--- src/rtl/ctrl_pipe.sv ---
// ctrl_pipe: control-bit pipeline for the five-stage RV32IM core.
//
// Takes the decoded control bundle of the instruction in ID and carries it
// through the ID/EX, EX/MEM and MEM/WB boundaries. It also detects load-use
// hazards, applies branch/jump flushes and counts stall, flush and retire
// events.
//
// Ports:
//   clk, rst_n                      clock, asynchronous active-low reset
//   id_valid, id_*                  decoded bundle and register indices in ID
//   ex_taken                        branch condition resolved in EX
//   ex_*                            EX-stage controls (ID/EX register)
//   mem_*                           MEM-stage controls (EX/MEM register)
//   wb_*                            WB-stage controls (MEM/WB register)
//   stall                           hold PC and IF/ID this cycle
//   flush, redirect                 kill IF/ID and select the branch/jump target
//   cnt_stall, cnt_flush, cnt_retire  wrapping performance counters
module ctrl_pipe #(
  parameter int CNT_W  = 32,
  parameter int REG_AW = 5
) (
  input  logic              clk,
  input  logic              rst_n,
  input  logic              id_valid,
  input  logic              id_RegWrite,
  input  logic              id_MemWrite,
  input  logic              id_MemtoReg,
  input  logic              id_Branch,
  input  logic              id_Jump,
  input  logic              id_ALUSrc,
  input  logic [1:0]        id_ALUOp,
  input  logic [REG_AW-1:0] id_rs1,
  input  logic [REG_AW-1:0] id_rs2,
  input  logic [REG_AW-1:0] id_rd,
  input  logic              ex_taken,
  output logic              ex_valid,
  output logic              ex_RegWrite,
  output logic              ex_MemWrite,
  output logic              ex_MemtoReg,
  output logic              ex_Branch,
  output logic              ex_Jump,
  output logic              ex_ALUSrc,
  output logic [1:0]        ex_ALUOp,
  output logic [REG_AW-1:0] ex_rd,
  output logic              mem_valid,
  output logic              mem_RegWrite,
  output logic              mem_MemWrite,
  output logic              mem_MemtoReg,
  output logic [REG_AW-1:0] mem_rd,
  output logic              wb_valid,
  output logic              wb_RegWrite,
  output logic              wb_MemtoReg,
  output logic [REG_AW-1:0] wb_rd,
  output logic              stall,
  output logic              flush,
  output logic              redirect,
  output logic [CNT_W-1:0]  cnt_stall,
  output logic [CNT_W-1:0]  cnt_flush,
  output logic [CNT_W-1:0]  cnt_retire
);

  // ID/EX state
  logic              ex_valid_q,    ex_valid_d;
  logic              ex_RegWrite_q, ex_RegWrite_d;
  logic              ex_MemWrite_q, ex_MemWrite_d;
  logic              ex_MemtoReg_q, ex_MemtoReg_d;
  logic              ex_Branch_q,   ex_Branch_d;
  logic              ex_Jump_q,     ex_Jump_d;
  logic              ex_ALUSrc_q,   ex_ALUSrc_d;
  logic [1:0]        ex_ALUOp_q,    ex_ALUOp_d;
  logic [REG_AW-1:0] ex_rd_q,       ex_rd_d;

  // EX/MEM state
  logic              mem_valid_q,    mem_valid_d;
  logic              mem_RegWrite_q, mem_RegWrite_d;
  logic              mem_MemWrite_q, mem_MemWrite_d;
  logic              mem_MemtoReg_q, mem_MemtoReg_d;
  logic [REG_AW-1:0] mem_rd_q,       mem_rd_d;

  // MEM/WB state
  logic              wb_valid_q,    wb_valid_d;
  logic              wb_RegWrite_q, wb_RegWrite_d;
  logic              wb_MemtoReg_q, wb_MemtoReg_d;
  logic [REG_AW-1:0] wb_rd_q,       wb_rd_d;

  // Performance counters
  logic [CNT_W-1:0]  cnt_stall_q,  cnt_stall_d;
  logic [CNT_W-1:0]  cnt_flush_q,  cnt_flush_d;
  logic [CNT_W-1:0]  cnt_retire_q, cnt_retire_d;

  logic take;
  logic lu;
  logic stall_w;

  // Hazard and flush detection
  always_comb begin
    take = ex_valid_q & ((ex_Branch_q & ex_taken) | ex_Jump_q);
    // A load writing x0 never produces a value anyone must wait for.
    lu   = ex_valid_q & ex_MemtoReg_q & ex_RegWrite_q & (ex_rd_q != '0) &
           id_valid & ((ex_rd_q == id_rs1) | (ex_rd_q == id_rs2));
    // The flushed ID instruction is discarded, so its hazard does not matter.
    stall_w = lu & ~take;
  end

  // ID -> EX boundary
  always_comb begin
    ex_valid_d    = 1'b0;
    ex_RegWrite_d = 1'b0;
    ex_MemWrite_d = 1'b0;
    ex_MemtoReg_d = 1'b0;
    ex_Branch_d   = 1'b0;
    ex_Jump_d     = 1'b0;
    ex_ALUSrc_d   = 1'b0;
    ex_ALUOp_d    = 2'b00;
    ex_rd_d       = '0;
    if (!(take | lu)) begin
      // Gating every field with valid keeps a bubble fully zero.
      ex_valid_d    = id_valid;
      ex_RegWrite_d = id_RegWrite & id_valid;
      ex_MemWrite_d = id_MemWrite & id_valid;
      ex_MemtoReg_d = id_MemtoReg & id_valid;
      ex_Branch_d   = id_Branch   & id_valid;
      ex_Jump_d     = id_Jump     & id_valid;
      ex_ALUSrc_d   = id_ALUSrc   & id_valid;
      ex_ALUOp_d    = id_ALUOp    & {2{id_valid}};
      ex_rd_d       = id_rd       & {REG_AW{id_valid}};
    end
  end

  // EX -> MEM boundary
  always_comb begin
    mem_valid_d    = ex_valid_q;
    mem_RegWrite_d = ex_RegWrite_q & ex_valid_q;
    mem_MemWrite_d = ex_MemWrite_q & ex_valid_q;
    mem_MemtoReg_d = ex_MemtoReg_q & ex_valid_q;
    mem_rd_d       = ex_rd_q & {REG_AW{ex_valid_q}};
  end

  // MEM -> WB boundary
  always_comb begin
    wb_valid_d    = mem_valid_q;
    wb_RegWrite_d = mem_RegWrite_q & mem_valid_q;
    wb_MemtoReg_d = mem_MemtoReg_q & mem_valid_q;
    wb_rd_d       = mem_rd_q & {REG_AW{mem_valid_q}};
  end

  // Counter next-state; wraps naturally at 2^CNT_W
  always_comb begin
    cnt_stall_d  = cnt_stall_q  + {{(CNT_W-1){1'b0}}, stall_w};
    cnt_flush_d  = cnt_flush_q  + {{(CNT_W-1){1'b0}}, take};
    cnt_retire_d = cnt_retire_q + {{(CNT_W-1){1'b0}}, wb_valid_q};
  end

  always_ff @(posedge clk or negedge rst_n) begin
    if (!rst_n) begin
      ex_valid_q     <= 1'b0;
      ex_RegWrite_q  <= 1'b0;
      ex_MemWrite_q  <= 1'b0;
      ex_MemtoReg_q  <= 1'b0;
      ex_Branch_q    <= 1'b0;
      ex_Jump_q      <= 1'b0;
      ex_ALUSrc_q    <= 1'b0;
      ex_ALUOp_q     <= 2'b00;
      ex_rd_q        <= '0;
      mem_valid_q    <= 1'b0;
      mem_RegWrite_q <= 1'b0;
      mem_MemWrite_q <= 1'b0;
      mem_MemtoReg_q <= 1'b0;
      mem_rd_q       <= '0;
      wb_valid_q     <= 1'b0;
      wb_RegWrite_q  <= 1'b0;
      wb_MemtoReg_q  <= 1'b0;
      wb_rd_q        <= '0;
      cnt_stall_q    <= '0;
      cnt_flush_q    <= '0;
      cnt_retire_q   <= '0;
    end else begin
      ex_valid_q     <= ex_valid_d;
      ex_RegWrite_q  <= ex_RegWrite_d;
      ex_MemWrite_q  <= ex_MemWrite_d;
      ex_MemtoReg_q  <= ex_MemtoReg_d;
      ex_Branch_q    <= ex_Branch_d;
      ex_Jump_q      <= ex_Jump_d;
      ex_ALUSrc_q    <= ex_ALUSrc_d;
      ex_ALUOp_q     <= ex_ALUOp_d;
      ex_rd_q        <= ex_rd_d;
      mem_valid_q    <= mem_valid_d;
      mem_RegWrite_q <= mem_RegWrite_d;
      mem_MemWrite_q <= mem_MemWrite_d;
      mem_MemtoReg_q <= mem_MemtoReg_d;
      mem_rd_q       <= mem_rd_d;
      wb_valid_q     <= wb_valid_d;
      wb_RegWrite_q  <= wb_RegWrite_d;
      wb_MemtoReg_q  <= wb_MemtoReg_d;
      wb_rd_q        <= wb_rd_d;
      cnt_stall_q    <= cnt_stall_d;
      cnt_flush_q    <= cnt_flush_d;
      cnt_retire_q   <= cnt_retire_d;
    end
  end

  assign ex_valid     = ex_valid_q;
  assign ex_RegWrite  = ex_RegWrite_q;
  assign ex_MemWrite  = ex_MemWrite_q;
  assign ex_MemtoReg  = ex_MemtoReg_q;
  assign ex_Branch    = ex_Branch_q;
  assign ex_Jump      = ex_Jump_q;
  assign ex_ALUSrc    = ex_ALUSrc_q;
  assign ex_ALUOp     = ex_ALUOp_q;
  assign ex_rd        = ex_rd_q;
  assign mem_valid    = mem_valid_q;
  assign mem_RegWrite = mem_RegWrite_q;
  assign mem_MemWrite = mem_MemWrite_q;
  assign mem_MemtoReg = mem_MemtoReg_q;
  assign mem_rd       = mem_rd_q;
  assign wb_valid     = wb_valid_q;
  assign wb_RegWrite  = wb_RegWrite_q;
  assign wb_MemtoReg  = wb_MemtoReg_q;
  assign wb_rd        = wb_rd_q;
  assign stall        = stall_w;
  assign flush        = take;
  assign redirect     = take;
  assign cnt_stall    = cnt_stall_q;
  assign cnt_flush    = cnt_flush_q;
  assign cnt_retire   = cnt_retire_q;

endmodule

--- config.mk ---
export PLATFORM = ihp-sg13g2
export DESIGN_NAME = ctrl_pipe
export DESIGN_NICKNAME = d
export VERILOG_FILES = /design/src/rtl/ctrl_pipe.sv
export SDC_FILE = /design/constraint.sdc
export NUM_CORES = 1
export LEC_CHECK = 0
export BUFFER_PORTS_ARGS = -buffer_cell sg13g2_buf_1
export CELL_PAD_IN_SITES_DETAIL_PLACEMENT = 1
export CELL_PAD_IN_SITES_GLOBAL_PLACEMENT = 1
export CORE_MARGIN = 24
export CORE_UTILIZATION = 46
export DETAILED_ROUTE_END_ITERATION = 10
export GPL_TIMING_DRIVEN = 1
export PLACE_DENSITY = 0.87
export SETUP_SLACK_MARGIN = 0.05
export SYNTH_ARGS = -nofsm -noshare
export SYNTH_HDL_FRONTEND = slang
export SYNTH_SLANG_ARGS = --single-unit
--- constraint.sdc ---
create_clock -name clk -period 2.3 [get_ports clk]
set_input_delay 0.23 -clock clk [delete_from_list [all_inputs] [get_ports clk]]
set_output_delay 0.23 -clock clk [all_outputs]
set_load 0.005 [all_outputs]
==> summary.md, run 1 <==
| Metric | Value |
|---|---|
| Status | finished with violations |
| Failing checks | max-fanout violations |
| Mean Syn Cell Area | about 21 um2 |
| Clock-pin slew on the worst setup and hold paths | 0.02 ns |
| #FFs+latches synth | 127 |
| Nets@finish | about 730 |
| CP endpoint kind | primary output |
| Initial antenna violation count | 0 |
| Routed WL | between 20000 and 25000 um |
| Reg-to-reg setup timing slack | about 0.55 ns |
| Layout cell share with drive strength beyond 1 | 7.365% |
| RR Startpoint | ex_rd[4] |
| DR vias | about 4300 |
| FF-to-FF path depth | 8 |
| Synthesized Nets | between 500 and 600 |
| Startpoint Class | flop |
| Vias in the first global route | about 4600 |
| Critical path arrival | 1.68 ns |
| Tap Count | 0 |
| Layout fillers | roughly 1300 |
| Total grt overflow | 0 |
| CTS resizes | 0 |
| Max Cap Violations | 0 |
| R2r endpoint | cnt_stall[27] |
| Worst Hold Depth | 3 |
| CP bufs+invs | 2 |
| Final Cycle Share | between 80 and 90% |
| Die area | around 0.038 mm2 |
| Total track usage | around 8.1% |
| Area Overhead vs Synth | 27.44% |
| Clock latency on the worst-skew pair | 0.37 ns |
| CTS tree | done |
| Power density over cell area | 495.7 mW/mm2 |
| Post-synthesis xor/xnor area fraction | between 15 and 20% |
| Crit path required time | ~2.1 ns |
| Routed len/inst | roughly 33 um |
| Row count | 38 |
| Routed wl Metal3 | 10040 um |
| Setup violators final | 0 |
| Die W | 195.7 um |
| Ant. Diodes | 0 |
| Setup ws final | roughly 0.4 ns |
| Worst hold path type | in -> reg |
| Largest net degree at the start of global routing | 17 |
| Vias/cell | slightly above 6 |
| Total CTS buffers | between 40 and 50 |
| First-pass GRT wire length | 35150 um |
| IO Port Bufs | about 160 |
| Clk buf depth | 3 |
| Area share of and/or/nand/nor cells after synthesis | between 15 and 20% |
| Skew final | about 0.0061 ns |
| Max frequency | between 0.5 and 0.6 GHz |
| Cells after Synth | approximately 480 |
| Final worst path period need | between 1.5 and 2 ns |
| Initial drt markers | between 150 and 200 |
| # IOs | between 150 and 200 |
| Final instance count without filler cells | 706 |
| Static Leak | around 0.55 uW |
| Hold Startpoint | id_rd[0] |
| CP Max Fanout | 7 |
| Max-slew violation count | 0 |
| # clock sinks | about 130 |
| Post-DRT Antenna Nets | 0 |
| Crit-path slowest cell | a22oi_1 |
| Worst-margin pin slew | 0.3582 ns |
| Setup CP Type | reg -> out |
| Post-Layout Inst Area | ~0.013 mm2 |
| Initial Util | between 40% and 50% |
| DRC viols | 0 |
| Detailed Place HPWL | about 17000 um |
| RSZ-0062 raised after global routing | false |
| Wire length on Metal2 | around 13000 um |
| GPL Wtd Cong | approximately 0.58 |
| CP top delay family | simple AND/OR/NAND/NOR gates |
| Crit-path cells | xor2_1 > nor3_1 > a22oi_1 > buf_1 > nor3_1 > buf_1 |
| Pins over their fanout limit | 1 |
| Slew HR | between 80 and 90% |
| Hold Crit Endpoint | ex_rd[0] |
| Root buf cell | buf_8 |
| CORE AREA | around 0.021 mm2 |
| Final Hold Fails | 0 |
| Fin util | 60.40% |
| Main synth FF type | dfrbpq_1 |
| Placed insts | between 600 and 700 |
| DRT Pass-1 Iters | 4 |
| Max incr delay on CP | 0.24 ns |
| Mux contribution to synthesized area | 0% |
| Die Ht | between 150 and 200 um |
| CTS H-tree depth | 5 |
| Netlist cell types | 25 |
| DP Area | between 0.01 and 0.015 mm2 |
| Metal4 wire length | 190 um |
| Setup_tns | 0 ns |
| Dpl ws | just under 0.6 ns |
| Main combinational cell family by area after synthesis | simple AND/OR/NAND/NOR gates |
| Synthesized area | 0.01003 mm2 |
| Post-synthesis compound-gate area fraction | less than 1% |
| Syn. warnings | 1 |
| Register area share after synthesis | ~62% |
| Peak VDD IR | 4.265 mV |
==> cells by family (layout without fill, tap and decap cells) <==
family	Yosys count	in the layout
AOI/OAI and AO/OA	4	4
xor gates and xnor gates	106	106
buffers and inverters	56	279
DFF	127	127
and+or+nand+nor	190	190
==> power by group <==
part	switching [uW]	internal, uW	total (uW)
combinational	138	110	248
sequential	88.4	3130	3220
clock	811	2060	2870
==> cells in the final DEF, fill, tap and decap left out, drive strengths merged <==
cell type	instances
buf	241
nor3	19
and4	9
dfrbpq	127
xnor2	48
nor4	27
o21ai	2
a22oi	1
nor2	24
nand3	30
a21oi	1
nand2b	2
xor2	58
nand4	21
dlygate4sd3	6
and2	24
or3	1
nand2	25
or2	1
and3	4
inv	32
or4	3
==> registers in the layout, summed over array words and instances, names as in the netlist, 2 cells and up <==
register	count
mem_rd	5
cnt_retire	32
ex_ALUOp	2
cnt_flush	32
cnt_stall	32
wb_rd	5
ex_rd	5
==> final cells by class <==
| type | count | area, um2 | area share, % |
|---|---|---|---|
| Clock buffer | 49 | 1504 | 11.77 |
| Clock inverter | 1 | 5.443 | 0.04258 |
| Sequential cell | 127 | 6222 | 48.67 |
| Multi-Input combinational cell | 300 | 3389 | 26.51 |
| Inverter | 31 | 168.7 | 1.320 |
| Timing Repair Buffer | 198 | 1495 | 11.69 |
==> metal layers <==
metal	part of all wire, %	GRT usage, %
Metal5	0.073	0
Metal4	0.82	0
Metal3	43	12.29
Metal2	56	21.05
==> through the flow <==
step / power, uW / hold slack, ns
6_report: 6337 / 0.01681
5_1_grt: 6524 / -0.003498
4_1_cts: 6373 / 0.001580
3_5_place_dp: 3485 / 0.2303
3_3_place_gp: 3468 / 0.2204
2_1_floorplan: 3318 / 0.2078
==> Yosys cell counts (2+ instances only) <==
| master | n | share of area [%] |
|---|---|---|
| dfrbpq_1 | 127 | 62 |
| buf_8 | 2 | 0.47 |
| o21ai_1 | 2 | 0.18 |
| inv_1 | 31 | 1.7 |
| nand2_1 | 25 | 1.8 |
| nand3_1 | 30 | 2.7 |
| nand4_1 | 21 | 2.3 |
| buf_4 | 3 | 0.43 |
| nand2b_1 | 2 | 0.18 |
| nor3_1 | 18 | 1.6 |
| buf_2 | 9 | 0.81 |
| or4_1 | 3 | 0.43 |
| and3_1 | 4 | 0.51 |
| nor4_1 | 27 | 2.9 |
| buf_1 | 11 | 0.80 |
| and2_1 | 24 | 2.2 |
| and4_1 | 9 | 1.3 |
| xor2_1 | 58 | 8.4 |
| nor2_1 | 24 | 1.7 |
| xnor2_1 | 48 | 6.9 |
==> worst reg2reg max path, stage by stage, from the launching register on <==
cell      delay [ns]
dfrbpq_1        0.23
xor2_1          0.14
nor3_1          0.13
a22oi_1         0.24
buf_1           0.16
buf_1           0.14
buf_1           0.17
nor4_1          0.26
xor2_1          0.16
==> worst max-delay path by stage <==
stage | start | end | slack (ns) | cells past startpoint
finish | ex_rd[4] | stall | 0.39 | 6
global route | ex_rd[4] | stall | 0.24 | 6
CTS | ex_rd[4] | stall | 0.39 | 6
detailed placement | id_rs1[4] | cnt_stall[30] | 0.58 | 9
global placement | id_rs1[1] | cnt_stall[28] | 0.70 | 9
floorplan | cnt_flush[2] | cnt_flush[29] | 1.00 | 8
==> repair_timing <==
| item | CTS | global route |
|---|---|---|
| setup buffers | 0 | 0 |
| endpoints found under the hold margin | 4 | 2 |
| hold buffers | 4 | 2 |
Power figures use the tool's default switching activity.
==> run 2: changes to the inputs <==
Settings changed: CORE_UTILIZATION 46 to 39, PLACE_DENSITY 0.87 to 0.78.
Clock period 2.3 ns to 1.7 ns, I/O delays scaled along.
==> run 2 against run 1 <==
Against the previous run:
- the run still ends with max-fanout violations unresolved
- worst hold slack gained 0.14 ns
- final cell count grew 3.0%
- via count shrank 1.3%
- wire length shrank 1.5%
- register-to-register slack lost 0.40 ns
- non-clock buffer count grew 21
- die area grew 13%
- final area grew 2.3%
- first-iteration DRC count shrank 37%
- clock-buffer cell count is the same
- sequential power grew 35%
- critical endpoint is now cnt_stall[20]
- highest routed layer is now Metal4
==> summary.md, run 2 (synthesis results as in run 1) <==
| Metric | Value |
|---|---|
| Worst-margin pin slew | around 0.3 ns |
| # clock sinks | between 100 and 150 |
| Status | finished with violations |
| Initial drt markers | 121 |
| Max Cap Violations | 0 |
| Total CTS buffers | 49 |
| Area Overhead vs Synth | 30.37% |
| Initial antenna violation count | 0 |
| Clock latency on the worst-skew pair | between 0.3 and 0.4 ns |
| Clk buf depth | 3 |
| Tap Count | 0 |
| Final worst path period need | 1.549 ns |
| CP startpoint | cnt_stall[2] |
| Total grt overflow | 0 |
| Crit path required time | slightly below 2 ns |
| Internal | 7187 uW |
| Die area | between 0.04 and 0.05 mm2 |
| CP Max Fanout | 7 |
| Setup CP Type | reg -> reg |
| Static Leak | approximately 0.76 uW |
| Switch share | roughly 16% |
| Worst hold path type | in -> async |
| DRT Pass-1 Iters | 4 |
| Skew final | 0.008626 ns |
| # IOs | 157 |
| R2r endpoint | cnt_stall[20] |
| Reg-to-reg setup timing slack | around 0.15 ns |
| Net switching power | around 1400 uW |
| DRC viols | 0 |
| Commonest non-fill, non-tap cells in the layout | buf_1 (195), dfrbpq_1 (127), xor2_1 (58) |
| Final Hold Fails | 0 |
| FF-to-FF path depth | 8 |
| Comb pwr share | approximately 4.2% |
| Placed insts | 660 |
| Die Ht | approximately 210 um |
| Max frequency | approximately 0.65 GHz |
| RSZ-0062 raised after global routing | false |
| Detailed Place HPWL | between 15000 and 20000 um |
| Pins over their fanout limit | 1 |
| Final instance count without filler cells | 727 |
| Setup violators final | 0 |
| GPL Wtd Cong | ~0.55 |
| Max-slew violation count | 0 |
| Root buf cell | buf_8 |
| Routed len/inst | 31.39 um |
| CTS H-tree depth | 5 |
| Final Cycle Share | between 90 and 100% |
| RR Startpoint | cnt_stall[2] |
| Setup_tns | 0 ns |
| Die W | ~210 um |
| Row count | 41 |
| CP endpoint kind | flop |
| First-pass GRT wire length | between 30000 and 40000 um |
| Vias in the first global route | ~4700 |
| Power density over cell area | 656.3 mW/mm2 |
| Routed WL | about 23000 um |
| Post-DRT Antenna Nets | 0 |
| Startpoint Class | flop |
| Critical path arrival | around 1.8 ns |
| Total track usage | 7.146% |
| Most common cell after layout, fill and taps aside | buf_1 |
| Slew HR | between 80% and 90% |
| Failing checks | max-fanout violations |
| DR vias | roughly 4200 |
| Ant. Diodes | 0 |
| Largest net degree at the start of global routing | 17 |
| Clock-pin slew on the worst setup and hold paths | approximately 0.03 ns |
| Nets@finish | 755 |
| CTS tree | done |
| Clock network fraction of design power | 45.1% |
| Vias/cell | between 5 and 6 |
| IO Port Bufs | between 150 and 200 |
| Initial Util | 40.38% |
| CORE AREA | ~0.025 mm2 |
| Final hold slack | 0.1538 ns |
| Flop pwr share | about half |
| Peak VDD IR | between 8 and 9 mV |
| Layout cell share with drive strength beyond 1 | roughly 9% |
-- run 2: changes by cell type in the layout (fill, tap and decap cells not counted), sizes merged --
cell         before  now
buf             241  255
dlygate4sd3       6   13
-- run 2: power groups by stage --
stage | combinational (uW) | clock [uW] | sequential, uW
2_1_floorplan | 127 | 0 | 4360
3_3_place_gp | 341 | 0 | 4370
3_5_place_dp | 351 | 0 | 4380
4_1_cts | 375 | 3930 | 4350
5_1_grt | 409 | 4110 | 4360
6_report | 365 | 3870 | 4350
-- run 2: per-stage QoR --
| stage | utilization [%] | cell area [um2] | worst slack (ns) | power [uW] |
|---|---|---|---|---|
| floorplan | - | 10030 | 0.4013 | 4489 |
| global placement | 45.38 | 11270 | 0.1450 | 4707 |
| detailed placement | 45.38 | 11270 | 0.1305 | 4730 |
| CTS | 52.35 | 13010 | 0.08536 | 8653 |
| global route | 52.64 | 13080 | 0.05239 | 8878 |
| finish | 52.64 | 13080 | 0.1506 | 8583 |
-- run 2: cell type report --
| cell class | instances | area [um2] |
|---|---|---|
| fill | 1572 | 11770 |
| sequential | 127 | 6222 |
| multi-input combinational | 300 | 3429 |
| timing repair buffer | 219 | 1747 |
| clock buffer | 49 | 1504 |
| inverter | 31 | 170.6 |
| clock inverter | 1 | 5.443 |
-- run 2: worst max path at each step --
stage / to / depth (start not counted) / slack [ns]
after floorplan: cnt_flush[29] / 8 / 0.40
after global placement: cnt_stall[21] / 7 / 0.14
after detailed placement: cnt_stall[20] / 7 / 0.13
after CTS: stall / 6 / 0.09
after global routing: cnt_stall[18] / 8 / 0.05
final: cnt_stall[20] / 8 / 0.15
-- run 2: critical path, cell delays in order (launching register included) --
cell and delay [ns]:
dfrbpq_1 0.24, and4_1 0.19, and3_1 0.17, nand4_1 0.11, buf_2 0.11, buf_1 0.13, buf_2 0.14, nor4_1 0.20
xor2_1 0.14
-- run 2: what timing repair did --
action,4_1_cts,5_1_grt
hold buffers,13,0
setup endpoints to repair,1,15
pin swaps,1,3
hold endpoints to repair,13,0
resized for setup,2,8
setup buffers,1,3
-- run 2: layer usage --
layer   up-vias  part of all wire, %  GRT usage (%)  wire (um)
Metal2     1973                   56          18.08      12670
Metal4        0                 0.39              0         90
Metal5        -                    0              0          0
Metal1     2221                    -              -          -
Metal3       12                   44          11.24      10060
